**src/rtl/session_streak_counter.sv**
```systemverilog
// Session streak counter: counts successes toward a programmable target, clears on failure, tracks best streak.
// Latency: one edge from sampled event to count/best/done_pulse; out is combinational from count and target.
// Backpressure: none; every sampled event is consumed in the cycle it is seen.
module session_streak_counter #(
    parameter int WIDTH = 4,
    parameter int MODE  = 0,
    parameter int EDGE  = 1
) (
    input  logic             clk,
    input  logic             start,
    input  logic             c,
    input  logic             fail,
    input  logic [WIDTH-1:0] target,
    output logic [WIDTH-1:0] count,
    output logic [WIDTH-1:0] best,
    output logic             out,
    output logic             done_pulse
);

    localparam bit HOLD_MODE = (MODE != 0);
    localparam bit EDGE_DET  = (EDGE != 0);
    localparam logic [WIDTH-1:0] ALL_ONES = {WIDTH{1'b1}};

    logic             c_q, fail_q;
    logic [WIDTH-1:0] count_q, count_d;
    logic [WIDTH-1:0] best_q, best_d;
    logic             done_q, done_d;
    logic             succ, flt;
    logic             reached_cur, reached_nxt;

    assign succ = EDGE_DET ? (c & ~c_q) : c;
    assign flt  = EDGE_DET ? (fail & ~fail_q) : fail;

    assign reached_cur = (target != '0) && (count_q >= target);
    assign reached_nxt = (target != '0) && (count_d >= target);

    always_comb begin
        count_d = count_q;
        // A failure while holding a reached streak is ignored; the success branch then leaves count alone too.
        if (flt && !(HOLD_MODE && reached_cur)) begin
            count_d = '0;
        end else if (succ) begin
            if (!reached_cur) begin
                if (target != '0 || count_q != ALL_ONES) begin
                    count_d = count_q + 1'b1;
                end
            end else if (!HOLD_MODE) begin
                count_d = '0;
            end
        end
        done_d = reached_nxt && !reached_cur;
        best_d = (count_d > best_q) ? count_d : best_q;
    end

    always_ff @(posedge clk) begin
        c_q    <= c;
        fail_q <= fail;
        if (start) begin
            count_q <= '0;
            best_q  <= '0;
            done_q  <= 1'b0;
        end else begin
            count_q <= count_d;
            best_q  <= best_d;
            done_q  <= done_d;
        end
    end

    assign count      = count_q;
    assign best       = best_q;
    assign out        = reached_cur;
    assign done_pulse = done_q;

endmodule

```
**config.mk**
```make
export PLATFORM = ihp-sg13g2
export DESIGN_NAME = session_streak_counter
export DESIGN_NICKNAME = d
export VERILOG_FILES = /design/src/rtl/session_streak_counter.sv
export SDC_FILE = /design/constraint.sdc
export NUM_CORES = 1
export LEC_CHECK = 0
export ABC_AREA = 1
export BUFFER_PORTS_ARGS = -buffer_cell sg13g2_buf_2
export CAP_MARGIN = 0
export CORE_AREA = 20 20 83 86
export CTS_CLUSTER_DIAMETER = 150
export DETAILED_ROUTE_END_ITERATION = 8
export DIE_AREA = 0 0 103 106
export GPL_TIMING_DRIVEN = 0
export SLEW_MARGIN = 40
export SYNTH_ARGS = -nofsm -noshare
export SYNTH_HDL_FRONTEND = slang
export SYNTH_SLANG_ARGS = --single-unit
```
**constraint.sdc**
```tcl
create_clock -name clk -period 1.35 [get_ports clk]
set_input_delay 0.2025 -clock clk [delete_from_list [all_inputs] [get_ports clk]]
set_output_delay 0.2025 -clock clk [all_outputs]
set_load 0.03 [all_outputs]
```
==> flow_summary.json, run 1 <==
{
  "r2r_cells": 9,
  "period_share": 0.958,
  "crit_arrival_ns": 1.35,
  "cts_root_buffer": "buf_2",
  "fin_nets": 162,
  "yosysTopAreaCellShare": 0.403,
  "fin_skew_ns": 0.000893,
  "ys_types": 17,
  "portBuffers": 17,
  "cp.required_ns": 1.41,
  "start_util": 0.354,
  "worstSetupStartpoint": "count[2]",
  "fin_util": 0.458,
  "cts_tree": "done",
  "finalHoldViolations": 0,
  "syn_area_sq_um": 1340,
  "max_freq_mhz": 774,
  "wl_metal2_microns": 1480,
  "grt_max_degree": 8,
  "synth_commonest_cells": "nand2_1 (17), nor2_1 (17), inv_1 (15)",
  "areaGrowthSynthToFinish_pct": 29.3,
  "final_max_slew_viol_count": 0,
  "grt_overflow": 0,
  "num_rows": 16,
  "n_antenna_cell": 0,
  "viasPerCell": 4.78,
  "grt_pass1_vias": 692,
  "die-area_sq_um": 10900,
  "synthTopCellsByArea": "dfrbpq_1 (40%), nand2_1 (9.2%), nor2_1 (9.2%)",
  "clkLatencyLatePin_ns": 0.16,
  "place.gp.congestion": 0.486,
  "n_fill_cell": 249,
  "grtUsageTotal": 0.0334,
  "cts_made_buffers": 3,
  "io_pins": 18,
  "fanout_violations": 0,
  "drive_above_1_share": 0.281,
  "num_vias": 732,
  "clk_path_buf_depth": 2,
  "endpoint": "best[1]",
  "synth_cells": 107,
  "hpwl_microns": 2060,
  "start_kind": "register",
  "irDropWorstVdd_v": 0.00325,
  "drt_iter0_markers": 53,
  "critPathCaptureType": "register",
  "tightest_slew_ns": 0.186,
  "antenna_found_initial": 0,
  "grt_pass1_wl_microns": 4030,
  "ant_nets": 0,
  "wl_per_cell_microns": 17.4,
  "min_period_ns": 1.29,
  "synth_seq_cells": 11,
  "wl_microns": 2660,
  "worstPathMaxFanout": 5,
  "status": "completed",
  "cts.clk_slew.worst_paths_ns": 0.06,
  "fp.coreArea_sq_um": 3770,
  "fp.dieW_microns": 103,
  "crit-reg2reg-launch": "count[2]",
  "rr_endpoint": "best[1]",
  "drc": 0,
  "power_density_nw_per_um2": 402,
  "wl_metal4_microns": 53,
  "holdBufCountCts": 0,
  "critPathKind": "reg -> reg",
  "die_h_microns": 106,
  "clkSinkCount": 11,
  "rsz0062_at_grt": "yes",
  "hold_path.class": "in -> reg",
  "wl_metal3_microns": 1130,
  "drtPass1Iterations": 4,
  "fin_hold_ws_ns": 0.128,
  "slew_headroom": 0.926,
  "setup_viol": 0,
  "avgSynthCellArea_sq_um": 12.5,
  "maxCapViolations": 0,
  "synth_top_cell_by_area": "dfrbpq_1",
  "rrSetupSlack_ns": 0.06,
  "n_tap_cell": 0,
  "leakage_uw": 0.133,
  "h-tree-depth": 1,
  "ys.warnings.count": 1,
  "yosysSeqAreaShare": 0.403,
  "ys.flop_type": "dfrbpq_1"
}
==> cell families (layout without fill, tap and decap cells) <==
family,after synthesis,after routing,share of synthesized area
other cells,1,11,0.00543
xor+xnor,1,1,0.0109
simple gates,66,66,0.425
compound gates,11,11,0.0786
flops,11,11,0.403
buf+inv,17,53,0.0773
==> worst max-delay path, cell delays in order, from the launching register on <==
cell,delay [ns]
dfrbpq_2,0.22
nand3_1,0.15
nand2b_1,0.15
a21oi_1,0.15
nand2_2,0.13
a22oi_1,0.11
nand2_2,0.10
nand2_2,0.05
nand2_1,0.06
nor2b_1,0.07
==> power breakdown <==
| group | switching [uW] | internal [uW] | total [uW] |
|---|---|---|---|
| clock | 64.6 | 46.6 | 111 |
| sequential | 8.70 | 459 | 468 |
| combinational | 69.8 | 46.4 | 116 |
| total | 143 | 552 | 695 |
==> cell type report <==
| type | instances | area (sq um) | area share |
|---|---|---|---|
| Inverter | 17 | 103 | 0.0598 |
| Sequential cell | 11 | 544 | 0.315 |
| Timing Repair Buffer | 32 | 270 | 0.156 |
| Tie cell | 11 | 79.8 | 0.0462 |
| Clock inverter | 1 | 5.44 | 0.00315 |
| Multi-Input combinational cell | 78 | 699 | 0.404 |
| Clock buffer | 3 | 27.2 | 0.0157 |
==> what timing repair did <==
action	in CTS	in global routing
gates resized for setup	2	3
setup buffers	2	13
pin swaps	1	5
hold endpoints to repair	0	0
setup endpoints to repair	3	4
==> per-layer routing <==
layer   track usage  up-vias  share of wire
Metal5            0        -              0
Metal4            0        0          0.020
Metal3       0.0540       12           0.42
Metal2       0.0841      300           0.56
Metal1            -      420              -
==> flip-flops by register name, summed over array words and instances, names as in the netlist <==
signal,count
done_pulse,1
fail_q,1
count,4
best,4
c_q,1
==> layout by cell type, fill, tap and decap left out, types with 3 or more instances in the layout <==
cell,synthesis,routed
buf_2,0,20
nor2_1,17,17
inv_1,15,16
nand2_1,17,16
buf_1,0,14
tiehi,1,11
nand2_2,8,9
nand3_1,9,9
dfrbpq_1,11,8
a21oi_1,7,7
nor2_2,6,6
nor2b_1,5,5
a22oi_1,3,3
dfrbpq_2,0,3
==> stage by stage <==
step | instances | setup slack, ns | power [uW] | area (sq um) | setup TNS (ns)
floorplan | 117 | 0.0439 | 550 | 1410 | 0
global placement | 134 | -0.0650 | 584 | 1560 | -0.190
detailed placement | 134 | -0.0815 | 586 | 1560 | -0.232
CTS | 140 | 0.0111 | 698 | 1620 | 0
global route | 153 | -0.0645 | 726 | 1730 | -0.213
finish | 153 | 0.0572 | 695 | 1730 | 0
==> worst min-delay path by stage <==
stage / slack, ns / end / startpoint / cells after the start
after global routing: 0.11 / fail_q / fail / 1
final: 0.13 / fail_q / fail / 1
after global placement: 0.30 / fail_q / fail / 1
after detailed placement: 0.30 / fail_q / fail / 1
after CTS: 0.12 / fail_q / fail / 1
after floorplan: 0.23 / c_q / c / 0
(Power assumes the default switching activity.)
==> run 2, diff against run 1 <==
- ABC_AREA: 1 -> default
==> run 2 against run 1 <==
  * Clock skew increased by 0.0047 ns
  * The run now ends with setup timing unresolved
  * Register-to-register slack got worse by 0.20 ns
  * Sequential power decreased by 4.3%
  * Critical path depth unchanged
  * Hold slack got worse by 0.012 ns
  * Die area unchanged
  * Cell count decreased by 2.6%
  * Via count increased by 15%
  * Cell area increased by 8.5%
==> flow_summary.json, run 2 <==
{
  "endpoint": "best[2]",
  "setup_viol": 7,
  "drc": 0,
  "num_vias": 845,
  "syn_area_sq_um": 1420,
  "crit-reg2reg-launch": "count[2]",
  "place.gp.congestion": 0.476,
  "grt_max_degree": 9,
  "status": "finished, violations left",
  "swShare": 0.189,
  "cts.clk_slew.worst_paths_ns": 0.07,
  "grt_pass1_vias": 847,
  "cpMaxStageDelayCell": "dfrbpq_2",
  "yosysTopAreaCellShare": 0.379,
  "drtPass1Iterations": 4,
  "finalHoldViolations": 0,
  "clkLatencyLatePin_ns": 0.17,
  "fp.coreArea_sq_um": 3770,
  "final_max_slew_viol_count": 0,
  "ant_nets": 0,
  "synthTopCellsByArea": "dfrbpq_1 (38%), o21ai_1 (7.7%), nand2b_1 (6.4%)",
  "crit_chain": "nand2b_2 > nand3_1 > and4_1 > nor3_1 > a221oi_1 > buf_2 > nand2_1 > o21ai_1 > mux2_1",
  "pwr-share-comb": 0.126,
  "worstSetupStartpoint": "count[2]",
  "grtUsageTotal": 0.0412,
  "cp.required_ns": 1.41,
  "antenna_found_initial": 0,
  "viasPerCell": 5.67,
  "fp.dieW_microns": 103,
  "ys.flop_type": "dfrbpq_1",
  "grt_overflow": 0,
  "h-tree-depth": 1,
  "ys.warnings.count": 1,
  "fanout_violations": 0,
  "grt_pass1_wl_microns": 5000,
  "start_util": 0.377,
  "wl_per_cell_microns": 21.4,
  "r2r_cells": 9,
  "path_buf_inv": 1,
  "fin_util": 0.497,
  "total_power_uw": 652,
  "synth_seq_cells": 11,
  "wl_microns": 3200,
  "slew_headroom": 0.914,
  "pre_cts_slack_ns": -0.364,
  "wl_metal4_microns": 67,
  "irDropWorstVdd_v": 0.00308,
  "rr_endpoint": "best[2]",
  "most-common-layout-cells": "buf_2 (24), o21ai_1 (12), tiehi (11)",
  "tns_ns": -0.508,
  "wl_metal3_microns": 1330,
  "leakage_uw": 0.121,
  "crit_arrival_ns": 1.55,
  "slowest_delay_ns": 0.21,
  "violations": "setup timing",
  "io_pins": 18,
  "layout_commonest_cell": "buf_2",
  "n_antenna_cell": 0,
  "synth_top_cell_by_area": "dfrbpq_1",
  "worstPathMaxFanout": 4,
  "yosysSeqAreaShare": 0.379,
  "rsz0062_at_grt": "yes",
  "die-area_sq_um": 10900,
  "critPathKind": "reg -> reg",
  "min_period_ns": 1.49,
  "tightest_slew_ns": 0.217,
  "cts_root_buffer": "buf_2",
  "cp_top_family": "simple AND/OR/NAND/NOR gates",
  "cts_made_buffers": 3,
  "pwr-share-clk": 0.187,
  "drt_iter0_markers": 74,
  "wl_metal2_microns": 1800,
  "rrSetupSlack_ns": -0.14,
  "die_h_microns": 106,
  "drive_above_1_share": 0.289,
  "cts_tree": "done",
  "num_rows": 16,
  "hpwl_microns": 2320,
  "areaGrowthSynthToFinish_pct": 31.9,
  "fin_hold_ws_ns": 0.116,
  "critical_path_depth": 9,
  "synth_commonest_cells": "o21ai_1 (12), dfrbpq_1 (11), nand2b_1 (10)",
  "clk_path_buf_depth": 2,
  "maxCapViolations": 0,
  "power_density_nw_per_um2": 348,
  "critPathCaptureType": "register",
  "switching_power_uw": 123,
  "ys_types": 27,
  "clkSinkCount": 11,
  "period_share": 1.10,
  "seqPwrFrac": 0.687,
  "portBuffers": 16,
  "fin_nets": 158,
  "max_freq_mhz": 671,
  "internal_power_uw": 529,
  "avgSynthCellArea_sq_um": 13.7,
  "n_tap_cell": 0,
  "fin_skew_ns": 0.00563,
  "synth_cells": 104,
  "yosysMostFrequentCell": "o21ai_1",
  "start_kind": "register",
  "fin_ws_ns": -0.141,
  "hold_path.class": "in -> reg"
}
## run 2: changes by cell type after synthesis, sizes merged, moves of 3 or more
cell | previous run | this run
nand3 | 9 | 4
or2 | 0 | 3
nand2b | 3 | 10
nor3 | 1 | 8
and2 | 0 | 4
o21ai | 1 | 12
inv | 17 | 8
a22oi | 3 | 0
nand2 | 25 | 9
a221oi | 0 | 4
nor2 | 23 | 4
nor4 | 0 | 3
## run 2: per-stage QoR
stage               instances  cell area [sq um]
finish                    149               1880
global route              149               1880
CTS                       146               1840
detailed placement        132               1670
global placement          130               1660
floorplan                 114               1510
## run 2: layout make-up
type	count	area, sq um
tie	11	79.8
buffer	1	7.26
sequential	11	544
clock inverter	1	5.44
inverter	8	43.5
clock buffer	3	27.2
timing repair buffer	31	287
fill	256	1900
multi-input combinational	83	882
## run 2: worst register-to-register path, stage by stage, from the launching register on
cell and delay, ns:
dfrbpq_2 0.21, nand2b_2 0.13, nand3_1 0.08, and4_1 0.19, nor3_1 0.05, a221oi_1 0.16, buf_2 0.12, nand2_1 0.06
o21ai_1 0.17, mux2_1 0.20
## run 2: timing repair
| item | in CTS | in global routing |
|---|---|---|
| hold buffers | 0 | 0 |
| gates resized for setup | 10 | 6 |
| pin swaps | 12 | 12 |
| endpoints found under the setup margin | 10 | 10 |
| setup buffers | 10 | 5 |
| gates cloned | 0 | 0 |
## run 2: worst min path at each step
stage,startpoint,to,cells past startpoint
4_1_cts,c,c_q,1
3_3_place_gp,fail,fail_q,1
3_5_place_dp,fail,fail_q,1
2_1_floorplan,c,c_q,0
6_report,c,c_q,1
5_1_grt,c,c_q,1
## run 2: cell families after synthesis
kind of cell           Yosys count  synth area share
AOI/OAI and AO/OA               23             0.167
and+or+nand+nor                 58             0.388
DFF                             11             0.379
other                            1           0.00510
muxes                            2            0.0255
buffers and inverters            9            0.0357
## run 2: power by group through the flow
stage | combinational [uW] | sequential [uW] | clock, uW
detailed placement | 73.2 | 457 | 0
CTS | 79.0 | 448 | 126
finish | 82.0 | 448 | 122
global placement | 71.5 | 457 | 0
global route | 90.6 | 447 | 139
floorplan | 44.7 | 462 | 0
## run 2: layer usage
layer   vias up  GRT usage  part of all wire
Metal2      378      0.108              0.56
Metal5        -          0                 0
Metal1      453          -                 -
Metal4        0          0             0.021
Metal3       14     0.0635              0.41
==> run 3, diff against run 2 <==
- BUFFER_PORTS_ARGS: -buffer_cell sg13g2_buf_2 -> -buffer_cell sg13g2_buf_1
- PLACE_DENSITY_LB_ADDON: default -> 0.25
==> run 3 against run 2 <==
  * The run still ends with setup timing unresolved
  * Worst setup slack worse by 0.014 ns
  * Sequential share of layout area decreased by 0.17 points
  * Critical path depth rose by 1
  * Clock power down 7%
  * Wire length grew 3.6%
  * Flip-flop and latch count unchanged
  * Power shrank 0.92%
  * Critical endpoint unchanged
  * Largest cell class unchanged
==> flow_summary.json, run 3 (same netlist as run 2, synthesis figures left out) <==
{
  "cts.clk_slew.worst_paths_ns": 0.07,
  "fp.coreArea_sq_um": 3770,
  "grt_overflow": 0,
  "fanout_violations": 0,
  "slew_headroom": 0.899,
  "tightest_slew_ns": 0.252,
  "grtUsageTotal": 0.0425,
  "place_area_sq_um": 1640,
  "viasPerCell": 5.72,
  "cts_root_buffer": "buf_2",
  "drive_above_1_share": 0.176,
  "wl_microns": 3310,
  "n_fill_cell": 238,
  "layout_commonest_cell": "buf_1",
  "drc": 0,
  "critPathKind": "in -> reg",
  "antenna_found_initial": 0,
  "setup_viol": 5,
  "ant_nets": 0,
  "fin_hold_ws_ns": 0.118,
  "num_rows": 16,
  "h-tree-depth": 1,
  "rsz0062_at_grt": "yes",
  "tns_ns": -0.519,
  "n_tap_cell": 0,
  "final_max_slew_viol_count": 0,
  "die-area_sq_um": 10900,
  "critPathCaptureType": "register",
  "hold_path.class": "in -> reg",
  "num_vias": 875,
  "start_util": 0.377,
  "worstPathMaxFanout": 5,
  "crit_arrival_ns": 1.56,
  "multi_input_comb_area_sq_um": 904,
  "hpwl_microns": 2420,
  "period_share": 1.11,
  "final_area_sq_um": 1890,
  "cts_made_buffers": 3,
  "fin_ws_ns": -0.155,
  "n_antenna_cell": 0,
  "most-common-layout-cells": "buf_1 (32), o21ai_1 (12), tiehi (11)",
  "max_freq_mhz": 665,
  "min_period_ns": 1.50,
  "power_density_nw_per_um2": 342,
  "rrSetupSlack_ns": -0.15,
  "finalHoldViolations": 0,
  "holdBufCountCts": 0,
  "placed_cells": 132,
  "wl_metal4_microns": 184,
  "wl_per_cell_microns": 21.6,
  "leakage_uw": 0.123,
  "grt_pass1_vias": 863,
  "drtPass1Iterations": 4,
  "pre_cts_slack_ns": -0.419,
  "maxCapViolations": 0,
  "fin_nets": 162,
  "layout.area.seq_sq_um": 544,
  "grt_max_degree": 9,
  "stdcell_count": 153,
  "start_kind": "input port",
  "clk_path_buf_depth": 2,
  "cts_tree": "done",
  "violations": "setup timing",
  "io_pins": 18,
  "irDropWorstVdd_v": 0.00195,
  "clkSinkCount": 11,
  "wl_metal3_microns": 1320,
  "place.gp.congestion": 0.478,
  "wl_metal2_microns": 1810,
  "die_h_microns": 106,
  "drt_iter0_markers": 53,
  "fp.dieW_microns": 103,
  "clkLatencyLatePin_ns": 0.17,
  "fin_skew_ns": 0.00666,
  "portBuffers": 16,
  "areaGrowthSynthToFinish_pct": 32.7,
  "cp.required_ns": 1.40,
  "status": "finished, violations left",
  "grt_pass1_wl_microns": 5060
}
-- run 3: stage by stage --
stage               power, uW   util
floorplan                 506      -
global placement          525  0.431
detailed placement        528  0.435
CTS                       646  0.476
global route              675  0.500
finish                    646  0.500
-- run 3: where the power goes --
group	total, uW	switching [uW]	internal [uW]
Clock	114	67.5	46.7
Sequential	449	2.94	446
Combinational	83.3	48.5	34.8
-- run 3: per-layer routing --
metal	vias up	GRT usage	part of all wire
Metal1	459	-	-
Metal2	388	0.114	0.55
Metal3	28	0.0635	0.40
Metal4	0	0	0.056
Metal5	-	0	0
-- run 3: worst max-delay path, stage by stage --
cell and delay [ns]:
buf_1 0.10, nor4_2 0.27, nand3_1 0.12, buf_2 0.12, o21ai_1 0.09, nand2_1 0.08
o21ai_1 0.08, nand3b_1 0.12, o21ai_1 0.18, mux2_1 0.20
-- run 3: final cells by class --
| cell class | count | share of cell area |
|---|---|---|
| multi-input combinational | 83 | 0.479 |
| clock buffer | 3 | 0.0144 |
| tie | 11 | 0.0423 |
| sequential | 11 | 0.288 |
| clock inverter | 1 | 0.00288 |
| timing repair buffer | 35 | 0.146 |
| inverter | 8 | 0.0231 |
| buffer | 1 | 0.00385 |
-- run 3: timing repair --
item,4_1_cts,5_1_grt
resized for setup,12,6
setup buffers,8,11
endpoints found under the hold margin,0,0
pin swaps,12,11
endpoints found under the setup margin,10,9
-- run 3: final timing paths --
check,cells after the start,end,from
worst max register to register,8,best[2],count[0]
worst min-delay path,1,fail_q,fail
worst min register to register,2,best[0],best[0]
worst max-delay path,10,best[2],target[3]
